$ cat src/rtl/pipeline_reg_elastic_pkg.sv
// Constants shared by the elastic pipeline registers: datapath width and the
// instruction used as a bubble in the IF/ID register.
package pipeline_reg_elastic_pkg;

    localparam int          XLEN     = 32;
    localparam logic [31:0] NOP_INSN = 32'h0000_0013;  // addi x0, x0, 0

endpackage

$ cat src/rtl/pipeline_reg_elastic_stage.sv
// One elastic stage: a main register feeding downstream plus a skid register
// that catches the beat arriving while ready is still registered high.
module pipe_skid_stage
    import pipeline_reg_elastic_pkg::*;
#(
    parameter int               WIDTH  = XLEN,
    parameter logic [WIDTH-1:0] BUBBLE = '0
) (
    input  logic             clk,
    input  logic             rst,
    input  logic             flush,
    input  logic             in_valid_i,
    output logic             in_ready_o,
    input  logic [WIDTH-1:0] in_data_i,
    output logic             out_valid_o,
    input  logic             out_ready_i,
    output logic [WIDTH-1:0] out_data_o
);

    // valid/ready: a beat moves on a rising edge where valid and ready are both
    // high; valid never looks at ready, and data stays put until it moves.
    logic             m_valid_q, m_valid_d;
    logic [WIDTH-1:0] m_data_q,  m_data_d;
    logic             s_valid_q, s_valid_d;
    logic [WIDTH-1:0] s_data_q,  s_data_d;
    logic             in_fire;
    logic             out_fire;

    assign in_ready_o  = ~s_valid_q;
    assign out_valid_o = m_valid_q;
    assign out_data_o  = m_data_q;

    assign in_fire  = in_valid_i & ~s_valid_q;
    assign out_fire = m_valid_q & out_ready_i;

    always_comb begin
        m_valid_d = m_valid_q;
        m_data_d  = m_data_q;
        s_valid_d = s_valid_q;
        s_data_d  = s_data_q;
        if (flush) begin
            m_valid_d = 1'b0;
            m_data_d  = BUBBLE;
            s_valid_d = 1'b0;
            s_data_d  = BUBBLE;
        end else if (out_fire) begin
            if (s_valid_q) begin
                m_valid_d = 1'b1;
                m_data_d  = s_data_q;
                s_valid_d = 1'b0;
                s_data_d  = BUBBLE;
            end else if (in_fire) begin
                m_valid_d = 1'b1;
                m_data_d  = in_data_i;
            end else begin
                m_valid_d = 1'b0;
                m_data_d  = BUBBLE;
            end
        end else if (in_fire) begin
            // Skid only fills when main is occupied and stalled.
            if (!m_valid_q) begin
                m_valid_d = 1'b1;
                m_data_d  = in_data_i;
            end else begin
                s_valid_d = 1'b1;
                s_data_d  = in_data_i;
            end
        end
    end

    always_ff @(posedge clk) begin
        if (rst) begin
            m_valid_q <= 1'b0;
            m_data_q  <= BUBBLE;
            s_valid_q <= 1'b0;
            s_data_q  <= BUBBLE;
        end else begin
            m_valid_q <= m_valid_d;
            m_data_q  <= m_data_d;
            s_valid_q <= s_valid_d;
            s_data_q  <= s_data_d;
        end
    end

endmodule

$ cat src/rtl/pipeline_reg_elastic.sv
// Chain of DEPTH skid stages between two processor pipeline stages; holds up
// to 2*DEPTH entries and shows BUBBLE on out_data whenever nothing is valid.
module pipeline_reg_elastic
    import pipeline_reg_elastic_pkg::*;
#(
    parameter int               WIDTH  = XLEN,
    parameter int               DEPTH  = 1,
    parameter logic [WIDTH-1:0] BUBBLE = '0
) (
    input  logic             clk,
    input  logic             rst,
    input  logic             flush,
    input  logic             in_valid,
    output logic             in_ready,
    input  logic [WIDTH-1:0] in_data,
    output logic             out_valid,
    input  logic             out_ready,
    output logic [WIDTH-1:0] out_data
);

    if (DEPTH < 1) begin : g_bad_depth
        $error("pipeline_reg_elastic: DEPTH must be at least 1");
    end

    logic             ch_valid [DEPTH+1];
    logic             ch_ready [DEPTH+1];
    logic [WIDTH-1:0] ch_data  [DEPTH+1];

    assign ch_valid[0]     = in_valid;
    assign ch_data[0]      = in_data;
    assign in_ready        = ch_ready[0];
    assign ch_ready[DEPTH] = out_ready;
    assign out_valid       = ch_valid[DEPTH];
    assign out_data        = ch_valid[DEPTH] ? ch_data[DEPTH] : BUBBLE;

    for (genvar k = 0; k < DEPTH; k++) begin : g_stage
        pipe_skid_stage #(
            .WIDTH  (WIDTH),
            .BUBBLE (BUBBLE)
        ) u_stage (
            .clk         (clk),
            .rst         (rst),
            .flush       (flush),
            .in_valid_i  (ch_valid[k]),
            .in_ready_o  (ch_ready[k]),
            .in_data_i   (ch_data[k]),
            .out_valid_o (ch_valid[k+1]),
            .out_ready_i (ch_ready[k+1]),
            .out_data_o  (ch_data[k+1])
        );
    end

endmodule

$ cat config.mk
export PLATFORM = asap7
export DESIGN_NAME = pipeline_reg_elastic
export DESIGN_NICKNAME = d
export VERILOG_FILES = /design/src/rtl/pipeline_reg_elastic_pkg.sv /design/src/rtl/pipeline_reg_elastic_stage.sv /design/src/rtl/pipeline_reg_elastic.sv
export SDC_FILE = /design/constraint.sdc
export NUM_CORES = 1
export LEC_CHECK = 0
export BUFFER_PORTS_ARGS = -buffer_cell BUFx2_ASAP7_75t_R
export CORE_MARGIN = 3
export CORE_UTILIZATION = 41
export CORNER = TC
export DETAILED_ROUTE_END_ITERATION = 10
export PLACE_DENSITY = 0.64
export SLEW_MARGIN = 30
export SYNTH_ARGS = -nofsm -noshare
export SYNTH_HDL_FRONTEND = slang
export SYNTH_SLANG_ARGS = --single-unit
export TNS_END_PERCENT = 30
$ cat constraint.sdc
# times in ps, capacitances in fF
create_clock -name clk -period 270 [get_ports clk]
set_input_delay 54 -clock clk [delete_from_list [all_inputs] [get_ports clk]]
set_output_delay 54 -clock clk [all_outputs]
set_load 2 [all_outputs]
# Word level (Yosys, flattened, before mapping)
# Index checks and enable logic that the tools add are counted.
[word_totals]
register_bits = 66
inputBits = 37
output_inout_bits = 34
wordCells = 30
[classes]
n_eq_ne = 2
muxes = 14
bitwise = 3
n_reduce_logical = 7
[op_table]
columns = ["operator", "count"]
rows = [
  ["two-way mux 32 bit", 10],
  ["two-way mux 1 bit", 4],
  ["AND reduction 2 bit", 2],
  ["nonzero test 2 bit", 2],
  ["AND reduction 3 bit", 1],
  ["OR reduction 3 bit", 1],
  ["bitwise AND 1 bit", 2],
  ["!= test 2 x 1 -> 1 bit, second input constant", 1],
  ["!= test 2 bit, second input constant", 1],
  ["OR reduction 2 bit", 1],
  ["NOT 1 bit", 1],
]

# Depth between registers and ports, before layout
# Gate-level depths: netlist (run 1).
[logic_depth]
word_depth = 5
ltp_mapped = 6
mapped_depth_nobuf = 4

# Modules after synthesis
# A second synthesis (run 1) with hierarchy kept.
[unflattened]
cells_unflattened = 302
hier_area_um2 = 40.970
[by_module_without_submodules]
columns = ["module", "n_inst", "cells_per_inst", "area_per_inst_um2", "seq_area_each_um2"]
rows = [
  ["pipe_skid_stage", 1, 267, 37.733, 19.246],
  ["pipeline_reg_elastic", 1, 35, 3.237, 0.000],
]

# Worst setup path after synthesis (run 1)
# No wires, ideal clock.
[synth_path]
kind = "register to register"
from = "reg g_stage[0].u_stage.m_valid_q"
to = "reg g_stage[0].u_stage.s_data_q[8]"
setup_time_ps = 17.0
arrival_ps = 211.6
t_required_ps = 253.0
slack_ps = 41.3
path_stages_with_launch = 7
path_buffers = 2
synth_period_minus_slack_ps = 228.7
path_cell_list = "DFFHQNx1 -> BUFx12f -> INVx8 -> AND4x2 -> BUFx6f -> AND4x1 -> AO21x2"
[synth_between]
elab_chain_len = 3
elab_cells_between_ends = 6
cone_classes = "eq/ne (1); mux (1); bitwise (1); reduce/logical (3)"
[synth_rtl]
columns = ["item", "line_no", "source"]
rows = [
  ["start: declaration", "pipeline_reg_elastic_stage.sv:22", "logic m_valid_q, m_valid_d;"],
  ["start signal: assignment", "pipeline_reg_elastic_stage.sv:78", "m_valid_q <= m_valid_d;"],
  ["bitwise AND 1 bit", "pipeline_reg_elastic_stage.sv:34", "assign out_fire = m_valid_q & out_ready_i;"],
  ["!= test 2 x 1 -> 1 bit (no source line) or nonzero test 2 bit (tied branches)", "n/a", ""],
  ["AND reduction 3 bit (no source line)", "n/a", ""],
  ["end signal: assignment", "pipeline_reg_elastic_stage.sv:81", "s_data_q <= s_data_d;"],
  ["end: declaration", "pipeline_reg_elastic_stage.sv:25", "logic [WIDTH-1:0] s_data_q, s_data_d;"],
]
# Parallel ways exist; a longest one is shown, timed or not.
# A chain may end at the register's enable or synchronous reset.

# Final worst setup path (run 1)
[layout_path]
from = "reg g_stage[0].u_stage.m_valid_q"
to = "reg g_stage[0].u_stage.s_data_q[22]"
# Same word-level chain as after synthesis.

==> reports/summary.txt, run 1 <==
Worst-Skew Late Latency - 64 ps
Startpoint type of the worst setup path - flip-flop
Total nets after synthesis - 381
I/O pins - 71
Leak pwr - 49.66 nW
Hold path cells - 3
Initial Utilization - 0.4270
DRT antenna net count - 0
Crit share post-route - 0.9975
Die ar. - 285.9 um2
Critical path endpoint category - flip-flop
Max Clk Rate - 3713 MHz
Worst flop-to-flop path endpoint - g_stage[0].u_stage.s_data_q[22]$_SDFFE_PP0P_
HP Start - in_data[30]
Drt first pass iters - 4
Final setup violating endpoints - 0
Worst-path clk slew - 22 ps
Via Count - 3,444
DRT iter0 DRCs - 35
Outcome - finished clean
Synth warn - 1
CP arrival - 328 ps
Tightest hold margin - 16.23 ps
Final number of hold-violating endpoints - 0
Setup slack after layout - 0.6681 ps
Worst Tran Pin Value - 117.6 ps
Post-Synthesis Cell Area - 48.80 um2
Yosys cell types - 21
Antenna cell count - 0
Maximum vdd drop - 0.005505 V
Ys flop type - DFFHQNx1
CTS Buf Count - 9
Max-slew violations - 0
CTS sink cnt - 66
CTS Root Cell - BUFx4
Number of global-route vias before repair - 3,177
Commonest cells in the netlist - DFFHQNx1, NOR2x1, AO21x1, NAND2x1
Tot GR Track Use - 0.04854
Worst reg-to-reg path cell count - 5
Filler cell count - 600
Cell taking the most area after synthesis - DFFHQNx1
Pin count of the biggest net entering global routing - 34
RSZ-0062 raised after global routing - yes
Mean Syn Cell Area - 0.1419 um2
Post-Syn Instances - 344
Synth Register Bits - 66
Share of flip-flops with an asynchronous set or reset - 0
First-pass GRT wire length - 1.762 mm
Cts hold-fix bufs - 0
Share of layout cells above drive strength 1 - 0.3544
Clock skew - 4.023 ps
Row count - 39
M2 WL - 460 um
Post-Route WL - 1.174 mm
Slew margin rel. - 0.6326
Drt drc - 0
Synth area leaders - DFFHQNx1, AOI221x1, NOR2x1, AND4x1, AO21x1
FF-to-FF Start - g_stage[0].u_stage.out_valid_o$_SDFFE_PP0P_
CP startpoint - g_stage[0].u_stage.out_valid_o$_SDFFE_PP0P_
Wire length per cell - 2.396 um
PD cells - 11,500 nW/um2
TritonCTS clock tree - done
Yosys top cell area share - 0.3944
Worst Setup Slack post-DPL - 12.94 ps
WL M4 - 149 um
Wire length on M3 - 492 um
Max cap viols - 0
DP HPWL - 813.3 um
CP max FO - 32
Nets - 445
Die W - 16.91 um
Hold Path Class - primary input to flip-flop
Count of input and output buffers - 70
Vias per cell - 7.029
Maximum root-to-sink buffer count - 2
Top-count cell post-synth - DFFHQNx1
Register area share after synthesis - 0.3944
Global placer's final weighted congestion - 0.5098
Die height - 16.91 um
Period minus WS final - 269.3 ps
Kind of critical path - flip-flop to flip-flop
Placeable Area - 114.3 um2
CTS H-tree depth - 3
Synthesis-to-layout area growth - 17.72%
Hold Path End - g_stage[0].u_stage.out_data_o[30]$_SDFFE_PP0P_
Gr ovfl total - 0
Uppermost routed layer - M5
WP data required - 328 ps
Reg-to-reg setup timing slack - 0.7 ps
[where the power goes]
group          leakage (nW)  total (mW)  switching [mW]  internal [mW]
clock                  3.33       0.282           0.109          0.172
sequential             14.6       0.304         0.00624          0.297
combinational          31.7      0.0750          0.0462         0.0287
total                  49.7       0.660           0.162          0.498
[layout by cell type (no fill, tap or decap), types with 2 or more instances in the layout]
| cell type | instances |
|---|---|
| BUFx4 | 9 |
| OR2x2 | 2 |
| BUFx3 | 29 |
| NAND2x1 | 34 |
| BUFx10 | 3 |
| BUFx24 | 2 |
| NOR2x1 | 65 |
| AND4x1 | 32 |
| AO21x1 | 35 |
| BUFx4f | 2 |
| BUFx6f | 3 |
| DFFHQNx1 | 65 |
| AO21x2 | 30 |
| AOI221x1 | 32 |
| BUFx2 | 55 |
| INVx1 | 2 |
| OA211x2 | 2 |
[registers in the layout (all words and copies together) (netlist names)]
signal / flops
g_stage.u_stage.out_valid_o: 1
g_stage.u_stage.s_valid_q: 1
g_stage.u_stage.s_data_q: 32
g_stage.u_stage.out_data_o: 32
[how the worst max path moves through the flow]
stage / to / slack (ps) / cells past startpoint
global route: out_data[3] / -8 / 3
global placement: out_data[9] / 14 / 3
CTS: out_data[9] / 5 / 3
finish: g_stage[0].u_stage.s_data_q[22]$_SDFFE_PP0P_ / 0.7 / 5
floorplan: g_stage[0].u_stage.s_data_q[8]$_SDFFE_PP0P_ / 41 / 6
detailed placement: out_data[0] / 13 / 3
[cell families after synthesis]
family	count (synthesis)	share of synthesized area
AO/OA/AOI/OAI	101	0.2686
buffers and inverters	40	0.07977
flip-flops	66	0.3944
AND/OR/NAND/NOR	137	0.2572
[per-stage QoR]
stage	util	instances	setup TNS [ps]	power (mW)	area, um2
after floorplan	-	344	0	0.3713	48.80
after global placement	0.4749	473	0	0.3887	54.28
after detailed placement	0.4749	473	0	0.3888	54.28
after CTS	0.4982	489	0	0.6619	56.93
after global routing	0.5026	490	-199.6	0.6779	57.45
final	0.5026	490	0	0.6604	57.45
[per-layer routing]
| layer | vias up | track usage |
|---|---|---|
| M7 | - | 0 |
| M6 | 0 | 0 |
| M5 | 0 | 0.02308 |
| M4 | 62 | 0.03218 |
| M3 | 195 | 0.08292 |
| M2 | 1831 | 0.1018 |
| M1 | 1356 | - |
[area by class of cell]
| cell class | count | area (um2) | share of cell area |
|---|---|---|---|
| Multi-Input combinational cell | 238 | 25.66 | 0.4467 |
| Sequential cell | 66 | 19.26 | 0.3353 |
| Timing Repair Buffer | 90 | 7.625 | 0.1327 |
| Clock buffer | 14 | 2.318 | 0.04036 |
| Tap cell | 78 | 2.274 | 0.03959 |
| Inverter | 3 | 0.2333 | 0.004061 |
| Clock inverter | 1 | 0.07290 | 0.001269 |
[repair_timing]
action | CTS | global route
endpoints found under the setup margin | 32 | 33
resized for setup | 6 | 19
setup buffers | 1 | 0
pin swaps | 0 | 19
cloned | 0 | 1
[worst max-delay path, cell delays in order (launching register included)]
cell      delay (ps)
DFFHQNx2          74
BUFx3             33
INVx8             10
AND4x2            44
NOR2x2            53
AO21x2            45
Power figures use the tool's default switching activity.
==> inputs of run 2 (changes only) <==
- CAP_MARGIN: default -> 20
- CORE_ASPECT_RATIO: default -> 1.5
- CORE_MARGIN: 3 -> default
==> run 2 against run 1 <==
- final area down 1.8%
- setup slack better by 5.7 ps
- via count down 1.2%
- clock skew down 0.27 ps
- first-iteration DRC count up 34%
- die area down 41%
- clock-buffer cell count up 1
- global-route usage up 2.8 points
- sequential power about the same
- critical endpoint is now out_data[10]
==> reports/summary.txt, run 2 (same netlist as run 1, synthesis figures left out) <==
Nets - 440
Tightest hold margin - 17.71 ps
Worst-Skew Late Latency - 61 ps
Part of the power in registers - 0.530
Combinational share of power - 0.128
DRT iter0 DRCs - 47
Crit share post-route - 0.9764
DP HPWL - 647.5 um
Hold Path Class - primary input to flip-flop
Gr ovfl total - 0
Cell Area, Placed - 54.63 um2
Leak pwr - 46.17 nW
Wire length per cell - 2.014 um
Fin util - 0.4817
Max-slew violations - 0
I/O pins - 71
CTS Buf Count - 9
Drt drc - 0
Most frequent cells in the layout - BUFx2, NOR2x1, DFFHQNx1
Pin count of the biggest net entering global routing - 38
Filler cell count - 613
Worst Tran Pin Value - 129.5 ps
Setup slack after layout - 6.362 ps
Worst Setup Slack post-DPL - 21.89 ps
Max Clk Rate - 3793 MHz
Period minus WS final - 263.6 ps
Synthesis-to-layout area growth - 15.66%
Sw Share - 0.2678
Number of global-route vias before repair - 3,242
Cts hold-fix bufs - 0
Global placer's final weighted congestion - 0.5295
Die W - 10.91 um
Maximum vdd drop - 0.002385 V
PD cells - 10,160 nW/um2
Clock share of power - 0.342
CTS H-tree depth - 3
Via Count - 3,402
Placeable Area - 117.2 um2
Maximum root-to-sink buffer count - 2
Outcome - finished clean
Int Pwr - 0.4200 mW
RSZ-0062 raised after global routing - yes
Die ar. - 167.5 um2
Initial Utilization - 0.4165
P_sw - 0.1536 mW
Die height - 15.36 um
Post-Route WL - 1.019 mm
Tot Pwr - 0.5737 mW
Count of input and output buffers - 70
CTS Root Cell - BUFx4
Max cap viols - 0
Share of layout cells above drive strength 1 - 0.3480
Startpoint type of the worst setup path - flip-flop
Row count - 49
Final setup violating endpoints - 0
Final number of hold-violating endpoints - 0
Antenna cell count - 0
Kind of critical path - flip-flop to output port
Critical path endpoint category - output port
Clock skew - 3.753 ps
Tot GR Track Use - 0.07660
CTS sink cnt - 66
Most common cell after layout, fill and taps aside - BUFx2
Drt first pass iters - 3
Placed cells - 489
Post-route cell area - 56.44 um2
Layout Cells excl Fill - 506
CP arrival - 210 ps
CP max FO - 33
Setup TNS Final - 0 ps
WP data required - 216 ps
Vias per cell - 6.723
Worst-path clk slew - 22 ps
First-pass GRT wire length - 1.621 mm
DRT antenna net count - 0
Slew margin rel. - 0.5953
TritonCTS clock tree - done
[run 2: changes by cell type in the layout (fill, tap and decap cells not counted), sizes merged]
cell,previous run,this run
BUF,104,100
[run 2: timing repair]
| item | in CTS | in global routing |
|---|---|---|
| gates resized for setup | 2 | 0 |
| setup buffers | 1 | 0 |
| setup endpoints to repair | 32 | 18 |
| pin swaps | 0 | 0 |
[run 2: metal layers]
| metal | global-route usage | wire length [um] |
|---|---|---|
| M7 | 0 | 0 |
| M6 | 0 | 0 |
| M5 | 0.02758 | 40 |
| M4 | 0.02556 | 66 |
| M3 | 0.1533 | 507 |
| M2 | 0.1664 | 405 |
[run 2: worst paths after layout]
path                                                    end                                      startpoint  slack (ps)  cells past startpoint
max reg2reg     g_stage[0].u_stage.s_data_q[9]$_SDFFE_PP0P_     g_stage[0].u_stage.out_valid_o$_SDFFE_PP0P_           8                      6
min          g_stage[0].u_stage.out_data_o[30]$_SDFFE_PP0P_                                     in_data[30]          18                      3
min reg2reg  g_stage[0].u_stage.out_data_o[16]$_SDFFE_PP0P_  g_stage[0].u_stage.out_data_o[16]$_SDFFE_PP0P_          61                      1
max                                            out_data[10]     g_stage[0].u_stage.out_valid_o$_SDFFE_PP0P_           6                      3
[run 2: area by class of cell]
class,instances,area [um2],area share
sequential,66,19.26,0.3413
clock buffer,15,1.531,0.02712
multi-input combinational,238,25.66,0.4547
clock inverter,1,0.07290,0.001292
tap,98,2.858,0.05063
timing repair buffer,85,6.823,0.1209
inverter,3,0.2333,0.004133
[run 2: power by group through the flow]
stage / registers, mW / logic (mW) / clock network [mW]
finish: 0.304 / 0.0734 / 0.196
global placement: 0.316 / 0.0722 / 0
global route: 0.304 / 0.0773 / 0.210
CTS: 0.304 / 0.0740 / 0.199
floorplan: 0.315 / 0.0563 / 0
detailed placement: 0.316 / 0.0726 / 0
[run 2: critical path: stages (launching register included)]
cell,delay [ps]
DFFHQNx2,70
BUFx12f,34
NOR2x1,16
BUFx2,23
==> inputs of run 3 (changes only) <==
- CORE_MARGIN: default -> 0.75
==> run 3 against run 2 <==
- the flow now finishes with violations (negative setup slack)
- register-to-register slack barely moved
- sequential share of layout area fell by 1.3 points
- routed wire length rose by 0.88%
- combinational power rose by 6.3%
- worst hold slack improved by 0.83 ps
- clock power barely moved
- via count rose by 3.6%
- die area fell by 7.7%
- clock skew fell by 0.38 ps
- critical endpoint is now out_data[24]
- largest cell class unchanged
- largest power group unchanged
==> reports/summary.txt, run 3 (same netlist as run 1, synthesis figures left out) <==
Cell Area, Placed - 54.54 um2
Share of layout cells above drive strength 1 - 0.3850
Int Pwr - 0.4279 mW
Row count - 49
Final setup violating endpoints - 5
Worst-Skew Late Latency - 61 ps
CP max FO - 5
Maximum root-to-sink buffer count - 2
Period minus WS final - 270.5 ps
Leak pwr - 51.41 nW
Via Count - 3,526
Clock share of power - 0.340
Initial Utilization - 0.4165
CTS H-tree depth - 3
Placeable Area - 117.2 um2
DRT iter0 DRCs - 53
Sw Share - 0.2630
Cts hold-fix bufs - 0
Die ar. - 154.7 um2
Vias per cell - 6.900
Max Clk Rate - 3696 MHz
DP HPWL - 641.1 um
Critical path endpoint category - output port
I/O pins - 71
Most frequent cells in the layout - DFFHQNx1, NOR2x1, BUFx2
CP arrival - 217 ps
Worst-path cell chain - BUFx6f > BUFx6f > NOR2x1 > BUFx3
Hold Path Class - primary input to flip-flop
Outcome - finished, violations left
FF-to-FF Start - g_stage[0].u_stage.out_valid_o$_SDFFE_PP0P_
Setup slack after layout - -0.5345 ps
Worst flop-to-flop path endpoint - g_stage[0].u_stage.s_data_q[27]$_SDFFE_PP0P_
Drt first pass iters - 4
Post-route cell area - 58.63 um2
RSZ-0062 raised after global routing - yes
Pin count of the biggest net entering global routing - 66
Tightest hold margin - 18.54 ps
Die height - 14.86 um
Startpoint type of the worst setup path - flip-flop
P_sw - 0.1527 mW
Tot GR Track Use - 0.08158
PD cells - 9905 nW/um2
Nets - 445
Post-Route WL - 1.028 mm
Number of global-route vias before repair - 3,480
Slowest stage delay, CP - 71 ps
Clock skew - 3.371 ps
CTS Root Cell - BUFx4
Kind of critical path - flip-flop to output port
Tot Pwr - 0.5807 mW
Worst-path clk slew - 21 ps
Antenna cell count - 0
HP Start - in_data[30]
Combinational share of power - 0.134
WP data required - 216 ps
Gr ovfl total - 0
Uppermost routed layer - M5
Synthesis-to-layout area growth - 20.14%
Maximum vdd drop - 0.002430 V
Count of input and output buffers - 70
Final number of hold-violating endpoints - 0
M2 WL - 391 um
Max-slew violations - 0
Wire length on M3 - 538 um
First-pass GRT wire length - 1.617 mm
Part of the power in registers - 0.525
Reg-to-reg setup timing slack - 8 ps
Hold path cells - 3
Wire length per cell - 2.012 um
Max cap viols - 0
Hold Path End - g_stage[0].u_stage.out_data_o[30]$_SDFFE_PP0P_
Worst Tran Pin Value - 125.9 ps
WL M4 - 57 um
TritonCTS clock tree - done
Global placer's final weighted congestion - 0.5444
Drt drc - 0
Die W - 10.41 um
Violated checks - negative setup slack
Slew margin rel. - 0.6067
DRT antenna net count - 0
Most used cell, CP - BUFx6f
Worst reg-to-reg path cell count - 5
Cell with the largest stage delay on the worst path - DFFHQNx2
CTS Buf Count - 9
Most common cell after layout, fill and taps aside - DFFHQNx1
Crit share post-route - 1.002
CTS sink cnt - 66
## run 3: changes by cell type in the layout (fill, tap and decap cells not counted)
cell | previous run | this run
BUFx10 | 0 | 2
BUFx12f | 1 | 3
BUFx2 | 72 | 43
BUFx3 | 10 | 42
BUFx4f | 4 | 1
BUFx6f | 4 | 6
INVx3 | 1 | 0
NOR2x1 | 65 | 53
NOR2x2 | 1 | 13
## run 3: power groups by stage
stage | Clock [mW] | Sequential, mW | Combinational [mW]
after global placement | 0 | 0.316 | 0.0712
after CTS | 0.199 | 0.304 | 0.0752
final | 0.198 | 0.305 | 0.0780
after detailed placement | 0 | 0.316 | 0.0712
after global routing | 0.208 | 0.305 | 0.0818
after floorplan | 0 | 0.315 | 0.0563
## run 3: worst max-delay path, delay by kind of cell, from the launching register on
kind	cells	cell delay, ps
buffers and inverters	3	72
AND/OR/NAND/NOR	1	11
flip-flops	1	71
## run 3: what timing repair did
action                                  4_1_cts  5_1_grt
pin swaps                                     0        3
resized for setup                            33       32
setup buffers                                 2        1
gates cloned                                  1        2
endpoints found under the setup margin       32       32
## run 3: worst max-delay path by stage
stage / slack (ps) / from / cells past startpoint / to
after global placement: 30 / g_stage[0].u_stage.out_valid_o$_SDFFE_PP0P_ / 5 / g_stage[0].u_stage.s_data_q[28]$_SDFFE_PP0P_
after CTS: -3 / g_stage[0].u_stage.out_valid_o$_SDFFE_PP0P_ / 3 / out_data[3]
final: -0.5 / g_stage[0].u_stage.out_valid_o$_SDFFE_PP0P_ / 4 / out_data[24]
after floorplan: 41 / g_stage[0].u_stage.out_valid_o$_SDFFE_PP0P_ / 6 / g_stage[0].u_stage.s_data_q[8]$_SDFFE_PP0P_
after detailed placement: 28 / g_stage[0].u_stage.out_valid_o$_SDFFE_PP0P_ / 5 / g_stage[0].u_stage.s_data_q[24]$_SDFFE_PP0P_
after global routing: -9 / g_stage[0].u_stage.out_valid_o$_SDFFE_PP0P_ / 4 / out_data[24]
## run 3: area by class of cell
type | count | area, um2
inverters | 3 | 0.2333
clock buffers | 16 | 1.604
well taps | 98 | 2.858
flip-flops and latches | 66 | 19.26
multi-input cells | 238 | 26.36
repair buffers | 90 | 8.311
fillers | 629 | 58.54
## run 3: per-stage QoR
| step | utilization | cells | setup TNS, ps | setup slack [ps] |
|---|---|---|---|---|
| global placement | 0.4655 | 490 | 0 | 30.21 |
| floorplan | - | 344 | 0 | 41.35 |
| finish | 0.5004 | 511 | -1.343 | -0.5345 |
| CTS | 0.4888 | 509 | -57.34 | -3.116 |
| global route | 0.5004 | 511 | -163.9 | -8.896 |
| detailed placement | 0.4655 | 490 | 0 | 28.22 |
## run 3: metal layers
metal	GRT usage	vias up
M3	0.1733	168
M4	0.02103	55
M5	0.03727	0
M7	0	-
M2	0.1636	1946
M1	-	1357
M6	0	0
